===== config.mk =====
export PLATFORM = asap7
export DESIGN_NAME = pic_priority_resolver
export DESIGN_NICKNAME = d
export VERILOG_FILES = /design/src/rtl/pic_priority_resolver.sv
export SDC_FILE = /design/constraint.sdc
export NUM_CORES = 1
export LEC_CHECK = 0
export ABC_AREA = 1
export ABC_CLOCK_PERIOD_IN_PS = 1040
export BUFFER_PORTS_ARGS = -buffer_cell BUFx2_ASAP7_75t_R
export CAP_MARGIN = 20
export CORE_MARGIN = 1
export CORE_UTILIZATION = 55
export CORNER = BC
export CTS_CLUSTER_DIAMETER = 20
export CTS_CLUSTER_SIZE = 10
export DETAILED_ROUTE_END_ITERATION = 10
export HOLD_SLACK_MARGIN = 15.0
export PLACE_DENSITY = 0.77
export SYNTH_ARGS = -nofsm -noshare
export SYNTH_HDL_FRONTEND = slang
export SYNTH_SLANG_ARGS = --single-unit

===== constraint.sdc =====
# times in ps, capacitances in fF
create_clock -name CLK -period 1040 [get_ports CLK]
set_input_delay 104 -clock CLK [delete_from_list [all_inputs] [get_ports CLK]]
set_output_delay 104 -clock CLK [all_outputs]
set_load 2 [all_outputs]

===== src/rtl/pic_priority_resolver.sv =====
// ----------------------------------------------------------------------------
// pic_priority_resolver
//
// Priority resolution stage of an 8259A-style interrupt controller. Holds the
// interrupt request register (IRR), the in-service register (ISR) and the
// rotating priority pointer (LP = lowest-priority level). It picks the next
// unmasked request to be serviced, presents it as INT/INT_VEC, and tracks the
// two INTA pulses of an acknowledge cycle plus the OCW2 EOI/rotate commands.
//
// Ports
//   CLK         in   system clock, all state on the rising edge
//   RESET       in   synchronous, active-high reset
//   IR[7:0]     in   interrupt request lines, already synchronous to CLK
//   IM[7:0]     in   interrupt mask, 1 = masked
//   LTIM        in   1 = level-triggered requests, 0 = edge-triggered
//   AEOI        in   1 = clear the serviced ISR bit at the end of the 2nd INTA
//   OCW2[7:0]   in   OCW2 byte, [7:5] = R,SL,EOI and [2:0] = level L
//   OCW2_WR     in   one-cycle strobe qualifying OCW2
//   first_ACK   in   high during the first INTA pulse
//   second_ACK  in   high during the second INTA pulse
//   INT         out  registered interrupt request to the CPU
//   INT_VEC     out  registered resolved level, frozen during acknowledge
//   IRR[7:0]    out  interrupt request register
//   ISR[7:0]    out  in-service register
//
// Acknowledge FSM
//   state | meaning
//   ------+-------------------------------------------------------------
//   IDLE  | resolving; INT/INT_VEC track the current candidate
//   ACK1  | first INTA seen; level latched, INT low, waiting 2nd INTA
//   ACK2  | second INTA high; finishes (AEOI, rotation) when it falls
// ----------------------------------------------------------------------------
module pic_priority_resolver (
  input  logic       CLK,
  input  logic       RESET,
  input  logic [7:0] IR,
  input  logic [7:0] IM,
  input  logic       LTIM,
  input  logic       AEOI,
  input  logic [7:0] OCW2,
  input  logic       OCW2_WR,
  input  logic       first_ACK,
  input  logic       second_ACK,
  output logic       INT,
  output logic [2:0] INT_VEC,
  output logic [7:0] IRR,
  output logic [7:0] ISR
);

  typedef enum logic [1:0] {
    IDLE = 2'd0,
    ACK1 = 2'd1,
    ACK2 = 2'd2
  } state_t;

  localparam logic [2:0] OCW2_NS_EOI     = 3'b001;
  localparam logic [2:0] OCW2_SP_EOI     = 3'b011;
  localparam logic [2:0] OCW2_ROT_NS_EOI = 3'b101;
  localparam logic [2:0] OCW2_ROT_SP_EOI = 3'b111;
  localparam logic [2:0] OCW2_SET_PRI    = 3'b110;
  localparam logic [2:0] OCW2_ROT_AEOI_S = 3'b100;
  localparam logic [2:0] OCW2_ROT_AEOI_C = 3'b000;

  state_t     state;
  state_t     state_next;

  logic [7:0] ir_q;
  logic       first_ack_q;
  logic       second_ack_q;
  logic [2:0] lp;
  logic       rot_aeoi;
  logic       spurious;

  // Returns {found, level} for the highest-priority set bit of vec. The
  // highest priority is lp+1, descending cyclically down to lp itself; the
  // loop walks from lowest to highest priority so the last hit wins.
  function automatic logic [3:0] pick_highest(input logic [7:0] vec,
                                              input logic [2:0] lp_i);
    logic [3:0] res;
    logic [2:0] idx;
    res = 4'b0000;
    for (int k = 7; k >= 0; k--) begin
      idx = lp_i + 3'(k) + 3'd1;
      if (vec[idx]) res = {1'b1, idx};
    end
    return res;
  endfunction

  // Priority rank of a level: 0 = highest priority, 7 = lp itself.
  function automatic logic [2:0] rank_of(input logic [2:0] lvl,
                                         input logic [2:0] lp_i);
    return lvl - lp_i - 3'd1;
  endfunction

  function automatic logic [7:0] onehot(input logic [2:0] lvl);
    return 8'b0000_0001 << lvl;
  endfunction

  // --------------------------------------------------------------------------
  // Resolution
  // --------------------------------------------------------------------------
  logic [3:0] irr_pick;
  logic [3:0] isr_pick;
  logic       cand_valid;
  logic [2:0] cand;

  assign irr_pick = pick_highest(IRR & ~IM, lp);
  assign isr_pick = pick_highest(ISR, lp);
  assign cand     = irr_pick[2:0];

  // Fully nested: a request only wins if it outranks every in-service level.
  assign cand_valid = irr_pick[3] &&
                      (!isr_pick[3] || (rank_of(irr_pick[2:0], lp) <
                                        rank_of(isr_pick[2:0], lp)));

  // --------------------------------------------------------------------------
  // INTA edge detection and FSM
  // --------------------------------------------------------------------------
  logic ack1_rise;
  logic ack2_rise;
  logic ack2_fall;
  logic ack_take;
  logic ack_done;

  assign ack1_rise = first_ACK & ~first_ack_q;
  assign ack2_rise = second_ACK & ~second_ack_q;
  assign ack2_fall = ~second_ACK & second_ack_q;
  assign ack_take  = (state == IDLE) && ack1_rise;
  assign ack_done  = (state == ACK2) && ack2_fall;

  always_comb begin
    state_next = state;
    case (state)
      IDLE:    if (ack1_rise) state_next = ACK1;
      ACK1:    if (ack2_rise) state_next = ACK2;
      ACK2:    if (ack2_fall) state_next = IDLE;
      default: state_next = IDLE;
    endcase
  end

  always_ff @(posedge CLK) begin
    if (RESET) begin
      state        <= IDLE;
      first_ack_q  <= 1'b0;
      second_ack_q <= 1'b0;
      ir_q         <= 8'hFF;
    end else begin
      state        <= state_next;
      first_ack_q  <= first_ACK;
      second_ack_q <= second_ACK;
      ir_q         <= IR;
    end
  end

  // --------------------------------------------------------------------------
  // OCW2 decode
  // --------------------------------------------------------------------------
  logic [7:0] eoi_clr;
  logic       ocw_lp_wr;
  logic [2:0] ocw_lp;
  logic       rot_set;
  logic       rot_clr;

  logic       unused_ocw2_bits;
  assign unused_ocw2_bits = ^OCW2[4:3];

  always_comb begin
    eoi_clr   = 8'h00;
    ocw_lp_wr = 1'b0;
    ocw_lp    = 3'd0;
    rot_set   = 1'b0;
    rot_clr   = 1'b0;
    if (OCW2_WR) begin
      case (OCW2[7:5])
        OCW2_NS_EOI: begin
          if (isr_pick[3]) eoi_clr = onehot(isr_pick[2:0]);
        end
        OCW2_SP_EOI: begin
          eoi_clr = onehot(OCW2[2:0]);
        end
        OCW2_ROT_NS_EOI: begin
          // With nothing in service the whole command is a no-op, LP included.
          if (isr_pick[3]) begin
            eoi_clr   = onehot(isr_pick[2:0]);
            ocw_lp_wr = 1'b1;
            ocw_lp    = isr_pick[2:0];
          end
        end
        OCW2_ROT_SP_EOI: begin
          eoi_clr   = onehot(OCW2[2:0]);
          ocw_lp_wr = 1'b1;
          ocw_lp    = OCW2[2:0];
        end
        OCW2_SET_PRI: begin
          ocw_lp_wr = 1'b1;
          ocw_lp    = OCW2[2:0];
        end
        OCW2_ROT_AEOI_S: rot_set = 1'b1;
        OCW2_ROT_AEOI_C: rot_clr = 1'b1;
        default: ;
      endcase
    end
  end

  // --------------------------------------------------------------------------
  // IRR / ISR next state
  // --------------------------------------------------------------------------
  logic [7:0] ack_set;
  logic [7:0] aeoi_clr;
  logic       aeoi_lp_wr;
  logic [7:0] edge_set;
  logic [7:0] irr_next;
  logic [7:0] isr_next;

  assign ack_set = (ack_take && cand_valid) ? onehot(cand) : 8'h00;

  // A spurious acknowledge put nothing in service, so it has nothing to
  // retire and no level to rotate to.
  assign aeoi_clr   = (ack_done && AEOI && !spurious) ? onehot(INT_VEC) : 8'h00;
  assign aeoi_lp_wr = ack_done && rot_aeoi && !spurious;

  // The fresh-edge term is not masked by the acknowledge, so a new rising
  // edge on the level being acknowledged keeps its request pending.
  assign edge_set = IR & ~ir_q;
  assign irr_next = LTIM ? (IR & ~ack_set)
                         : (edge_set | (IRR & IR & ~ack_set));

  // Set from the acknowledge dominates any clear of the same bit.
  assign isr_next = (ISR & ~eoi_clr & ~aeoi_clr) | ack_set;

  always_ff @(posedge CLK) begin
    if (RESET) begin
      IRR      <= 8'h00;
      ISR      <= 8'h00;
      lp       <= 3'd7;
      rot_aeoi <= 1'b0;
    end else begin
      IRR <= irr_next;
      ISR <= isr_next;
      // OCW2 priority change overrides an AEOI rotation in the same cycle.
      if (ocw_lp_wr)       lp <= ocw_lp;
      else if (aeoi_lp_wr) lp <= INT_VEC;
      if (rot_set)         rot_aeoi <= 1'b1;
      else if (rot_clr)    rot_aeoi <= 1'b0;
    end
  end

  // --------------------------------------------------------------------------
  // INT / INT_VEC
  // --------------------------------------------------------------------------
  // INT_VEC keeps its last value while there is no candidate and stays frozen
  // through ACK1/ACK2 so the control logic can read the serviced level.
  always_ff @(posedge CLK) begin
    if (RESET) begin
      INT      <= 1'b0;
      INT_VEC  <= 3'd0;
      spurious <= 1'b0;
    end else if (ack_take) begin
      INT      <= 1'b0;
      INT_VEC  <= cand_valid ? cand : 3'd7;
      spurious <= !cand_valid;
    end else if (state == IDLE) begin
      INT <= cand_valid;
      if (cand_valid) INT_VEC <= cand;
    end
  end

endmodule


; ---- Word-level counts from Yosys, hierarchy flattened
; Index checks and enable logic that the tools add are counted.
[word_totals]
ff_bits = 37
inputBits = 31
word_cells = 173
[op_classes]
add_sub_neg = 18
order_cmp = 9
n_eq_ne = 11
n_shift = 4
muxes = 76
n_bitwise = 20
n_reduce_logical = 24
[op_table]
columns = op, n
row1 = two-way mux 4 bit, 16
row2 = AND 8 bit, 7
row3 = binary-select mux 1 bit (select 3 bit), 16
row4 = two-way mux 8 bit, 5
row5 = inverter 8 bit, 5
row6 = "< comparator 3 x 4 -> 1 bit, second input constant", 8
row7 = "left shift 1 x 3 -> 8 bit, first input constant", 4
row8 = "adder 3 x 1 -> 3 bit, second input constant", 8
row9 = two-way mux 1 bit, 24
row10 = two-way mux 3 bit, 8
row11 = OR 8 bit, 2
row12 = case mux 8 bit (2 select lines), 1
row13 = "adder 3 bit, second input constant", 4
row14 = "equality test 3 bit, second input constant", 4
row15 = logical AND 1 bit, 8
row16 = nonzero test 2 bit, 4
row17 = OR reduction 2 bit, 4
row18 = "adder 3 x 2 -> 3 bit, second input constant", 2
row19 = two-way mux 2 bit, 3
row20 = "!= test 2 bit, second input constant", 3
row21 = case mux 2 bit (3 select lines), 1
row22 = case mux 3 bit (2 select lines), 1
row23 = "subtractor 3 x 1 -> 3 bit, second input constant", 2
row24 = subtractor 3 bit, 2
row25 = 14 further kinds, 20

; ---- Logic depth before layout (Yosys ltp)
; Gate-level depths: netlist of run 1.
[logic_depth]
depth_word = 23
ltp_mapped = 26
depth_no_buf = 24

; ---- Worst setup path before layout of run 1
; Ideal clock, no wire load.
[synth_path]
path_kind = input-to-reg
startpoint = input IM[5]
endpoint = register INT_VEC[2]
setup_ps = 11.6
t_arrival_ps = 483.6
required_ps = 1028.4
setup_slack_ps = 544.7
cell_stages = 22
n_path_buf = 0
path_cell_list = NOR2x1 -> NAND2x1 -> AOI21x1 -> OAI21x1 -> NAND2x1 -> INVx1 -> NAND2x1 -> NOR2x1 -> OAI22x1 -> AOI21x1 -> OAI21x1 -> AO21x2 -> INVx2 -> FAx1 -> XOR2x2 -> INVx1 -> XOR2x2 -> AOI21x1 -> AOI21x1 -> AOI21x1 -> NAND2x1 -> AOI21x1
[synth_between]
elab_chain_cells = 19
word_cells_on_any_way = 37
[synth_lines]
columns = item, line_no
row1 = from (decl), 37  ; input logic [7:0] IM,
row2 = inverter 8 bit (*), 107  ; assign irr_pick = pick_highest(IRR & ~IM, lp);
row3 = AND 8 bit (*), 107
row4 = binary-select mux 1 bit (select 3 bit), 84  ; if (vec[idx]) res = {1'b1, idx};
row5 = two-way mux 1 bit (implied by the code), 84
row6 = two-way mux 4 bit (7 in a row), 84
row7 = two-way mux 4 bit (*), 84
row8 = subtractor 3 bit, 92  ; return lvl - lp_i - 3'd1;
row9 = subtractor 3 x 1 -> 3 bit, 92
row10 = < comparator 3 bit, 113  ; (!isr_pick[3] || (rank_of(irr_pick[2:0], lp) <
row11 = logical OR 1 bit, 113
row12 = logical AND 1 bit, 112  ; assign cand_valid = irr_pick[3] &&
row13 = two-way mux 3 bit or nonzero test 2 bit (tied branches), -
row14 = two-way mux 3 bit or AND reduction 2 bit (tied branches), -
row15 = to (signal assigned), 260  ; INT_VEC <= cand_valid ? cand : 3'd7;
row16 = to (signal assigned), 264  ; if (cand_valid) INT_VEC <= cand;
row17 = to (decl), 45  ; output logic [2:0] INT_VEC,
; Every way passes the cells marked *; elsewhere a longest branch is shown, timed or not. The select of a mux whose other input is x is not followed.
; A chain may end at the register's enable or synchronous reset.

; ---- Final worst setup path of run 1
[layout_path]
startpoint = register lp[1]
endpoint = register IRR[3]
[layout_between]
elab_chain_cells = 23
word_cells_on_any_way = 78
[layout_lines]
columns = item, line_no
row1 = from (decl), 70  ; logic [2:0] lp;
row2 = from (signal assigned), 241  ; if (ocw_lp_wr) lp <= ocw_lp;
row3 = adder 3 bit, 83  ; idx = lp_i + 3'(k) + 3'd1;
row4 = adder 3 x 1 -> 3 bit, 83
row5 = binary-select mux 1 bit (select 3 bit), 84
row6 = two-way mux 1 bit (implied by the code), 84
row7 = two-way mux 4 bit (8 in a row), 84
row8 = subtractor 3 bit, 92
row9 = subtractor 3 x 1 -> 3 bit, 92
row10 = < comparator 3 bit, 113
row11 = logical OR 1 bit, 113
row12 = logical AND 1 bit, 112
row13 = logical AND 1 bit, 215  ; assign ack_set = (ack_take && cand_valid) ? onehot(cand) : 8'h00;
row14 = two-way mux 8 bit (*), 215
row15 = inverter 8 bit (*), "225, 226"
row16 = AND 8 bit, 226  ; : (edge_set | (IRR & IR & ~ack_set));
row17 = OR 8 bit, 226
row18 = two-way mux 8 bit (*), 225  ; assign irr_next = LTIM ? (IR & ~ack_set)
row19 = to (signal assigned), 238  ; IRR <= irr_next;
row20 = to (decl), 46  ; output logic [7:0] IRR,
; Marks and branches as above.

==> out/metrics.cfg, run 1 <==
[outcome]
status=finished, final reports clean

[power]
p_int_w=0.0001523
switchingPower_w=0.0001730
p_comb_share_pct=67.4
clockPowerShare_pct=10.4
switching_share_pct=53.18
ir_worst_vdd_mv=1.526
p_leak_nw=45.19
p_per_area_mw_per_mm2=4538
pwr-share-seq_pct=22.2

[worst_setup_path]
critPathMostFrequentCell=NAND2x1
timing.critical_path.slowest_cell_delay_ps=110
startpoint=lp[1]
worst_r2r_endpoint=IRR[3]
ff2ff_path_depth=21
endpoint=IRR[3]
crit_type=reg -> reg
path_max_fanout=20
crit_slowest_cell=DFFHQNx1
timing.rr.start=lp[1]
rrSetupSlack_ps=445
path_cells=INVx1 -> AOI21x1 -> NOR2x1 -> NOR2x1 -> INVx1 -> NAND2x1 -> INVx1 -> OA21x2 -> AOI22x1 -> OAI21x1 -> NAND2x1 -> NAND2x1 -> FAx1 -> XOR2x2 -> XOR2x2 -> OAI21x1 -> NAND2x1 -> AOI21x1 -> NAND3x2 -> NOR2x1 -> AOI21x1
crit_required_ps=1074
crit_path_end_kind=flip-flop
startpoint_type=flip-flop
critPathArrivalTime_ps=629

[die]
ios=51
core_region_area_um2=118.4
die_height_um=13.04
die_w_um=13.04
rows=40
dieArea_um2=170.1
start_util_pct=56.64

[clock_tree]
clk_pin_slew_worst_paths_ps=17
max-clock-path-buffers=2
cts_setup_buffers=0
h-tree-depth=2
cts_resized=0
cts_tree=built
numCtsBuffers=5
cts_hold_buf=0
root_buffer=BUFx4
cts.sinks=37
clock_latency_ps=42

[timing]
finalSetupViolCount=0
fin_crit_ps=595.0
timing.fmax_mhz=1681
fin_ws_ps=445.0
holdWs_ps=43.94
slew_headroom_pct=45.15
finalClockSkew_ps=1.977
timing.final.hold_violations=0
rsz0062_at_grt=no
finalCritPeriodShare_pct=57.21
tns_ps=0
slew_viol_final=0
tightest_slew_ps=175.5

[placement]
pre_cts_ws_ps=445.4
gp_congestion=0.6149
place_inst=742
portBuffers=48
dp_hpwl_mm=1.131
place_area_um2=70.90

[synth]
ys_top_cells_by_area=DFFHQNx1 16%, AOI21x1 14%, OAI21x1 14%, NAND2x1 12%, NOR2x1 9.4%
avgSynthCellArea_um2=0.1063
ys_seq_area_share_pct=16.09
yosysTopAreaCell=DFFHQNx1
syn_inst=631
synth_cell_types=38
synth_area_um2=67.05
ys_ff_latch=37
yosysTopAreaCellShare_pct=16.09
ys_warn_count=1
yosysMostFrequentCell=INVx1
synth_nets=664
ys.flop_type=DFFHQNx1
synth_commonest_cells=101 x INVx1, 90 x NAND2x1, 82 x AOI21x1, 79 x OAI21x1, 72 x NOR2x1
synth-async-reset-ratio_pct=0

[flow_run]
cap_violations=0

[drt]
vias=5253
drt_first_iter_violations=52
dr_wl_m3_um=697
wl_m2_um=492
dr_wl_m4_um=118
drc=0
wl_per_cell_um=1.793
antenna_left=0
viasPerCell=7.004
wl_mm=1.345
first_pass_iters=4

[grt]
overflow=0
grt_pass1_wl_mm=2.187
grt_pass1_vias=4866
grt_use_total_pct=9.861
grt_max_degree=33

[hold_path]
hold_class=reg -> reg

[finish]
drive_gt1_share_pct=17.16
area_growth_pct=6.894
num_antenna_cells=0
design_area_um2=71.68
layout.cells.non_filler=750
fillCellCount=682
nNetsFinal=702

[metal layers]
| layer | GRT usage [%] | vias up | part of all wire, % |
|---|---|---|---|
| M7 | 0 | - | 0 |
| M6 | 0 | 0 | 0 |
| M5 | 2.188 | 0 | 2.8 |
| M4 | 1.833 | 38 | 8.8 |
| M3 | 21.43 | 277 | 52 |
| M2 | 22.05 | 2813 | 37 |
| M1 | - | 2125 | - |
[state kept, by name (all words and copies together) (netlist names)]
register      flops
INT_VEC           3
state             2
ISR               8
ir_q              8
INT               1
second_ack_q      1
spurious          1
lp                3
IRR               8
rot_aeoi          1
first_ack_q       1
[final cells by class]
type	count	area (um2)	area share, %
multi-input cells	468	49.30	68.78
flip-flops and latches	37	10.79	15.05
inverters	108	4.899	6.835
clock buffers	7	0.6998	0.9764
well taps	80	2.333	3.255
repair buffers	49	3.587	5.004
clock inverters	1	0.07290	0.1017
[power groups by stage]
stage | Sequential [W] | Combinational (W) | Clock [W]
global route | 0.0000725 | 0.000228 | 0.0000358
finish | 0.0000721 | 0.000219 | 0.0000339
detailed placement | 0.0000739 | 0.000218 | 0
floorplan | 0.0000717 | 0.000196 | 0
global placement | 0.0000738 | 0.000215 | 0
CTS | 0.0000720 | 0.000219 | 0.0000343
[kinds of logic (layout without fill, tap and decap cells)]
logic type / after synthesis / after routing / synth area share [%]
flops: 37 / 37 / 16.09
simple gates: 253 / 253 / 35.90
buf+inv: 126 / 165 / 10.39
fa+ha+maj: 2 / 2 / 0.6088
compound gates: 203 / 203 / 34.62
xor+xnor: 10 / 10 / 2.392
[cell usage in the layout (no fill, tap or decap), types with 3 or more instances in the layout]
cell and n:
DFFHQNx1 37, NOR2x2 5, AND4x1 3, AND3x1 33, NOR2x1 72, AOI21x1 82, OAI21x1 79, BUFx4 5
NAND2x1 90, INVx2 5, XOR2x2 8, OR3x1 9, BUFx2 49, AOI211x1 3, AO21x1 21, NAND3x1 14
AND2x2 19, INVx1 101, OA21x2 9
[worst min path at each step]
stage | startpoint | end | cells after the start
after CTS | ir_q[5] | IRR[5] | 2
after floorplan | spurious | spurious | 1
final | ir_q[5] | IRR[5] | 2
after detailed placement | ir_q[5] | IRR[5] | 2
after global routing | ir_q[0] | IRR[0] | 2
after global placement | ir_q[3] | IRR[3] | 2
[worst max-delay path, delay by kind of cell (launching register included)]
kind            cells  cell delay [ps]
simple gates        8              138
compound gates      7              126
buf+inv             3              113
flops               1              110
xor+xnor            2               64
fa+ha+maj           1               24
[per-stage QoR]
step                      utilization (%)   power, W
final                               60.54  0.0003253
after floorplan                         -  0.0002673
after global routing                60.54  0.0003364
after CTS                           60.54  0.0003251
after global placement              59.89  0.0002892
after detailed placement            59.89  0.0002922
Power figures use the tool's default switching activity.
==> run 2: changes to the inputs <==
ABC_CLOCK_PERIOD_IN_PS = 604   (was 1040)
clock period = 604 ps   (was 1040 ps; I/O delays follow)
==> out/metrics.cfg, run 2 (same netlist as run 1, synthesis figures left out) <==
[worst_setup_path]
critPathTopFamily=compound AO/OA/AOI/OAI gates
crit_type=reg -> reg
crit_required_ps=643
crit_slowest_cell=DFFHQNx1
critPathArrivalTime_ps=586
timing.rr.start=lp[0]
crit_path_end_kind=flip-flop
startpoint_type=flip-flop
path_max_fanout=27
timing.critical_path.slowest_cell_delay_ps=74
path_cells=INVx3 -> NAND2x1 -> AOI21x1 -> OAI21x1 -> NAND2x1 -> INVx1 -> NAND2x1 -> NOR2x1 -> OAI22x1 -> AOI21x1 -> OAI21x1 -> AO21x2 -> INVx2 -> FAx1 -> XOR2x2 -> INVx1 -> XOR2x2 -> AOI21x1 -> AOI21x1 -> AOI21x1 -> NAND2x1 -> AOI21x1
crit_buf_inv=4
critPathMostFrequentCell=AOI21x1
startpoint=lp[0]

[clock_tree]
cts_setup_buffers=0
cts_tree=built
max-clock-path-buffers=2
cts_resized=0
clock_latency_ps=42
clk_pin_slew_worst_paths_ps=17
h-tree-depth=2
cts_hold_buf=0
root_buffer=BUFx4
cts.sinks=37
numCtsBuffers=5

[drt]
drc=0
wl_mm=1.364
vias=5260
dr_wl_m3_um=711
wl_m2_um=500
antenna_left=0
first_pass_iters=4
drt_first_iter_violations=74
wl_per_cell_um=1.814
dr_wl_m4_um=106
viasPerCell=6.995

[flow_run]
cap_violations=0

[die]
rows=40
die_w_um=13.04
core_region_area_um2=118.4
ios=51
dieArea_um2=170.1
start_util_pct=56.64
die_height_um=13.04

[grt]
grt_use_total_pct=10.18
grt_max_degree=28
grt_pass1_wl_mm=2.255
grt_pass1_vias=5054
overflow=0

[finish]
num_antenna_cells=0
final_common_cell=INVx1
area_growth_pct=7.459
multi_input_area_um2=49.30
design_area_um2=72.05
layout_common_cells=101 x INVx1, 90 x NAND2x1, 82 x AOI21x1
fillCellCount=650
regArea_um2=10.79
nNetsFinal=704
largestRegisters=IRR (8), ISR (8), ir_q (8)
drive_gt1_share_pct=17.41

[timing]
slew_headroom_pct=66.26
fin_ws_ps=57.01
tns_ps=0
slew_viol_final=0
rsz0062_at_grt=no
tightest_slew_ps=108.0
timing.fmax_mhz=1828
finalSetupViolCount=0
finalCritPeriodShare_pct=90.56
fin_crit_ps=547.0
finalClockSkew_ps=1.895
timing.final.hold_violations=0

[hold_path]
min_from=IR[5]
hold_class=in -> reg

[power]
ir_worst_vdd_mv=3.023
p_per_area_mw_per_mm2=7940
p_leak_nw=45.58

[placement]
dp_hpwl_mm=1.151
gp_congestion=0.5982
portBuffers=48
place_area_um2=71.08
pre_cts_ws_ps=60.00

[outcome]
status=finished, final reports clean

[run 2: worst paths after layout]
check / endpoint / slack [ps] / depth (start not counted)
max: INT_VEC[2] / 57 / 22
min: ir_q[5] / 30 / 3
max reg2reg: INT_VEC[2] / 57 / 22
min reg2reg: IRR[0] / 44 / 2
[run 2: stage by stage]
stage               std cells  utilization, %  hold slack (ps)  total power (W)
floorplan                 631               -            43.32        0.0004602
global placement          744           60.04            44.54        0.0004987
detailed placement        744           60.04            45.48        0.0005034
CTS                       752           60.86            29.24        0.0005724
global route              752           60.86            27.73        0.0005933
finish                    752           60.86            29.92        0.0005721
[run 2: final cells by class]
| type | count | share of cell area (%) |
|---|---|---|
| clock buffers | 8 | 1.356 |
| repair buffers | 51 | 5.221 |
| multi-input cells | 468 | 68.41 |
| flip-flops and latches | 37 | 14.97 |
| inverters | 108 | 6.799 |
| well taps | 80 | 3.238 |
[run 2: layer usage]
metal,global-route usage (%),share of wire (%),vias up
M3,22.25,52,261
M5,2.778,3.3,0
M4,1.643,7.8,48
M2,22.42,37,2822
M6,0,0,0
M1,-,-,2129
M7,0,0,-
[run 2: power breakdown]
part | internal (W) | total, W | switching (W)
sequential | 0.000109 | 0.000124 | 0.0000149
combinational | 0.000126 | 0.000378 | 0.000251
clock | 0.0000389 | 0.0000708 | 0.0000319
total | 0.000274 | 0.000572 | 0.000298
[run 2: worst register-to-register path, stage delays in order, from the launching register on]
cell and delay, ps:
DFFHQNx1 74, INVx3 49, NAND2x1 46, AOI21x1 15, OAI21x1 20, NAND2x1 25, INVx1 26, NAND2x1 15
NOR2x1 11, OAI22x1 12, AOI21x1 12, OAI21x1 8, AO21x2 25, INVx2 16, FAx1 19, XOR2x2 34
INVx1 15, XOR2x2 28, AOI21x1 8, AOI21x1 36, AOI21x1 23, NAND2x1 17, AOI21x1 9
==> run 3: changes to the inputs <==
==> constraint.sdc (replaced) <==
# times in ps, capacitances in fF
create_clock -name CLK -period 604 [get_ports CLK]
set_input_delay 30.2 -clock CLK [delete_from_list [all_inputs] [get_ports CLK]]
set_output_delay 30.2 -clock CLK [all_outputs]
set_load 2 [all_outputs]
==> out/metrics.cfg, run 3 (same netlist as run 1, synthesis figures left out) <==
[drt]
dr_wl_m3_um=728
first_pass_iters=4
highest_layer=M5
antenna_left=0
drt_first_iter_violations=74
wl_m2_um=497
wl_per_cell_um=1.768
viasPerCell=6.867
vias=5308
drc=0
dr_wl_m4_um=104
wl_mm=1.367

[grt]
grt_use_total_pct=10.29
grt_pass1_wl_mm=2.279
grt_pass1_vias=5106
grt_max_degree=28
overflow=0

[timing]
rsz0062_at_grt=no
timing.fmax_mhz=1822
slew_viol_final=0
tightest_slew_ps=107.2
fin_crit_ps=549.0
finalSetupViolCount=0
finalClockSkew_ps=1.947
finalCritPeriodShare_pct=90.89
tns_ps=0
slew_headroom_pct=66.50
timing.final.hold_violations=0

[hold_path]
hold_class=in -> reg

[finish]
area_growth_pct=9.742
layout.cells.non_filler=773
nNetsFinal=725
fillCellCount=632
num_antenna_cells=0
multi_input_area_um2=49.30
largestRegisters=IRR (8), ISR (8), ir_q (8)
drive_gt1_share_pct=19.91
regArea_um2=10.79
layout_common_cells=101 x INVx1, 90 x NAND2x1, 82 x AOI21x1
final_common_cell=INVx1

[clock_tree]
cts_setup_buffers=0
h-tree-depth=2
cts.sinks=37
cts_resized=0
max-clock-path-buffers=2
numCtsBuffers=5
cts_hold_buf=21
clk_pin_slew_worst_paths_ps=17
cts_tree=built
clock_latency_ps=42
root_buffer=BUFx4

[worst_setup_path]
critPathArrivalTime_ps=588
crit_path_end_kind=flip-flop
crit_required_ps=643
path_max_fanout=27
startpoint_type=flip-flop
crit_type=reg -> reg

[die]
ios=51
start_util_pct=56.64
core_region_area_um2=118.4
die_w_um=13.04
die_height_um=13.04
rows=40
dieArea_um2=170.1

[power]
p_total_w=0.0005762
p_per_area_mw_per_mm2=7830
p_leak_nw=46.50
ir_worst_vdd_mv=2.948

[flow_run]
cap_violations=0

[outcome]
status=finished, final reports clean

[placement]
dp_hpwl_mm=1.149
gp_congestion=0.6026
portBuffers=48
place_inst=744

run 3: cell count changes in the layout (fill, tap and decap cells not counted):
cell	before	now
BUFx2	48	69
run 3: metrics by stage:
| step | hold WS [ps] | worst slack [ps] | util, % | area [um2] |
|---|---|---|---|---|
| floorplan | 32.35 | 112.1 | - | 67.05 |
| global placement | 44.54 | 69.91 | 60.04 | 71.08 |
| detailed placement | 45.11 | 61.24 | 60.04 | 71.08 |
| CTS | 19.57 | 65.96 | 62.16 | 73.59 |
| global route | 18.94 | 38.98 | 62.16 | 73.59 |
| finish | 19.88 | 55.02 | 62.16 | 73.59 |
run 3: worst paths after layout:
check	from	endpoint	slack, ps	cells past startpoint
max	lp[0]	INT_VEC[0]	55	22
min reg2reg	ir_q[5]	IRR[5]	44	2
min	OCW2[2]	lp[2]	20	3
max reg2reg	lp[0]	INT_VEC[0]	55	22
run 3: report_power, final:
| group | leakage (nW) | internal [W] | switching, W |
|---|---|---|---|
| logic | 40.0 | 0.000129 | 0.000253 |
| clock network | 0.783 | 0.0000389 | 0.0000319 |
| registers | 5.73 | 0.000109 | 0.0000148 |
| total | 46.5 | 0.000276 | 0.000300 |
run 3: per-layer routing:
layer  GRT usage [%]  vias to the layer above
M5             2.262                        0
M6                 0                        0
M4             1.619                       40
M3             22.96                      256
M7                 0                        -
M1                 -                     2171
M2             22.62                     2841
run 3: cell type report:
class,instances,share of cell area [%]
flip-flops and latches,37,14.66
multi-input cells,468,66.99
clock buffers,8,1.328
repair buffers,72,7.192
well taps,80,3.170
inverters,108,6.657
run 3: worst max-delay path, stage by stage, from the launching register on:
cell and delay [ps]:
DFFHQNx1 73, INVx3 45, NAND2x1 34, AOI21x1 15, OAI21x1 19, NAND2x1 24, INVx1 26, NAND2x1 15
NOR2x1 11, OAI22x1 12, AOI21x1 12, OAI21x1 8, AO21x2 25, INVx2 16, FAx1 18, XOR2x2 35
INVx1 16, XOR2x2 28, AOI21x1 8, AOI21x1 36, AOI21x1 22, NAND2x1 16, AOI21x1 9
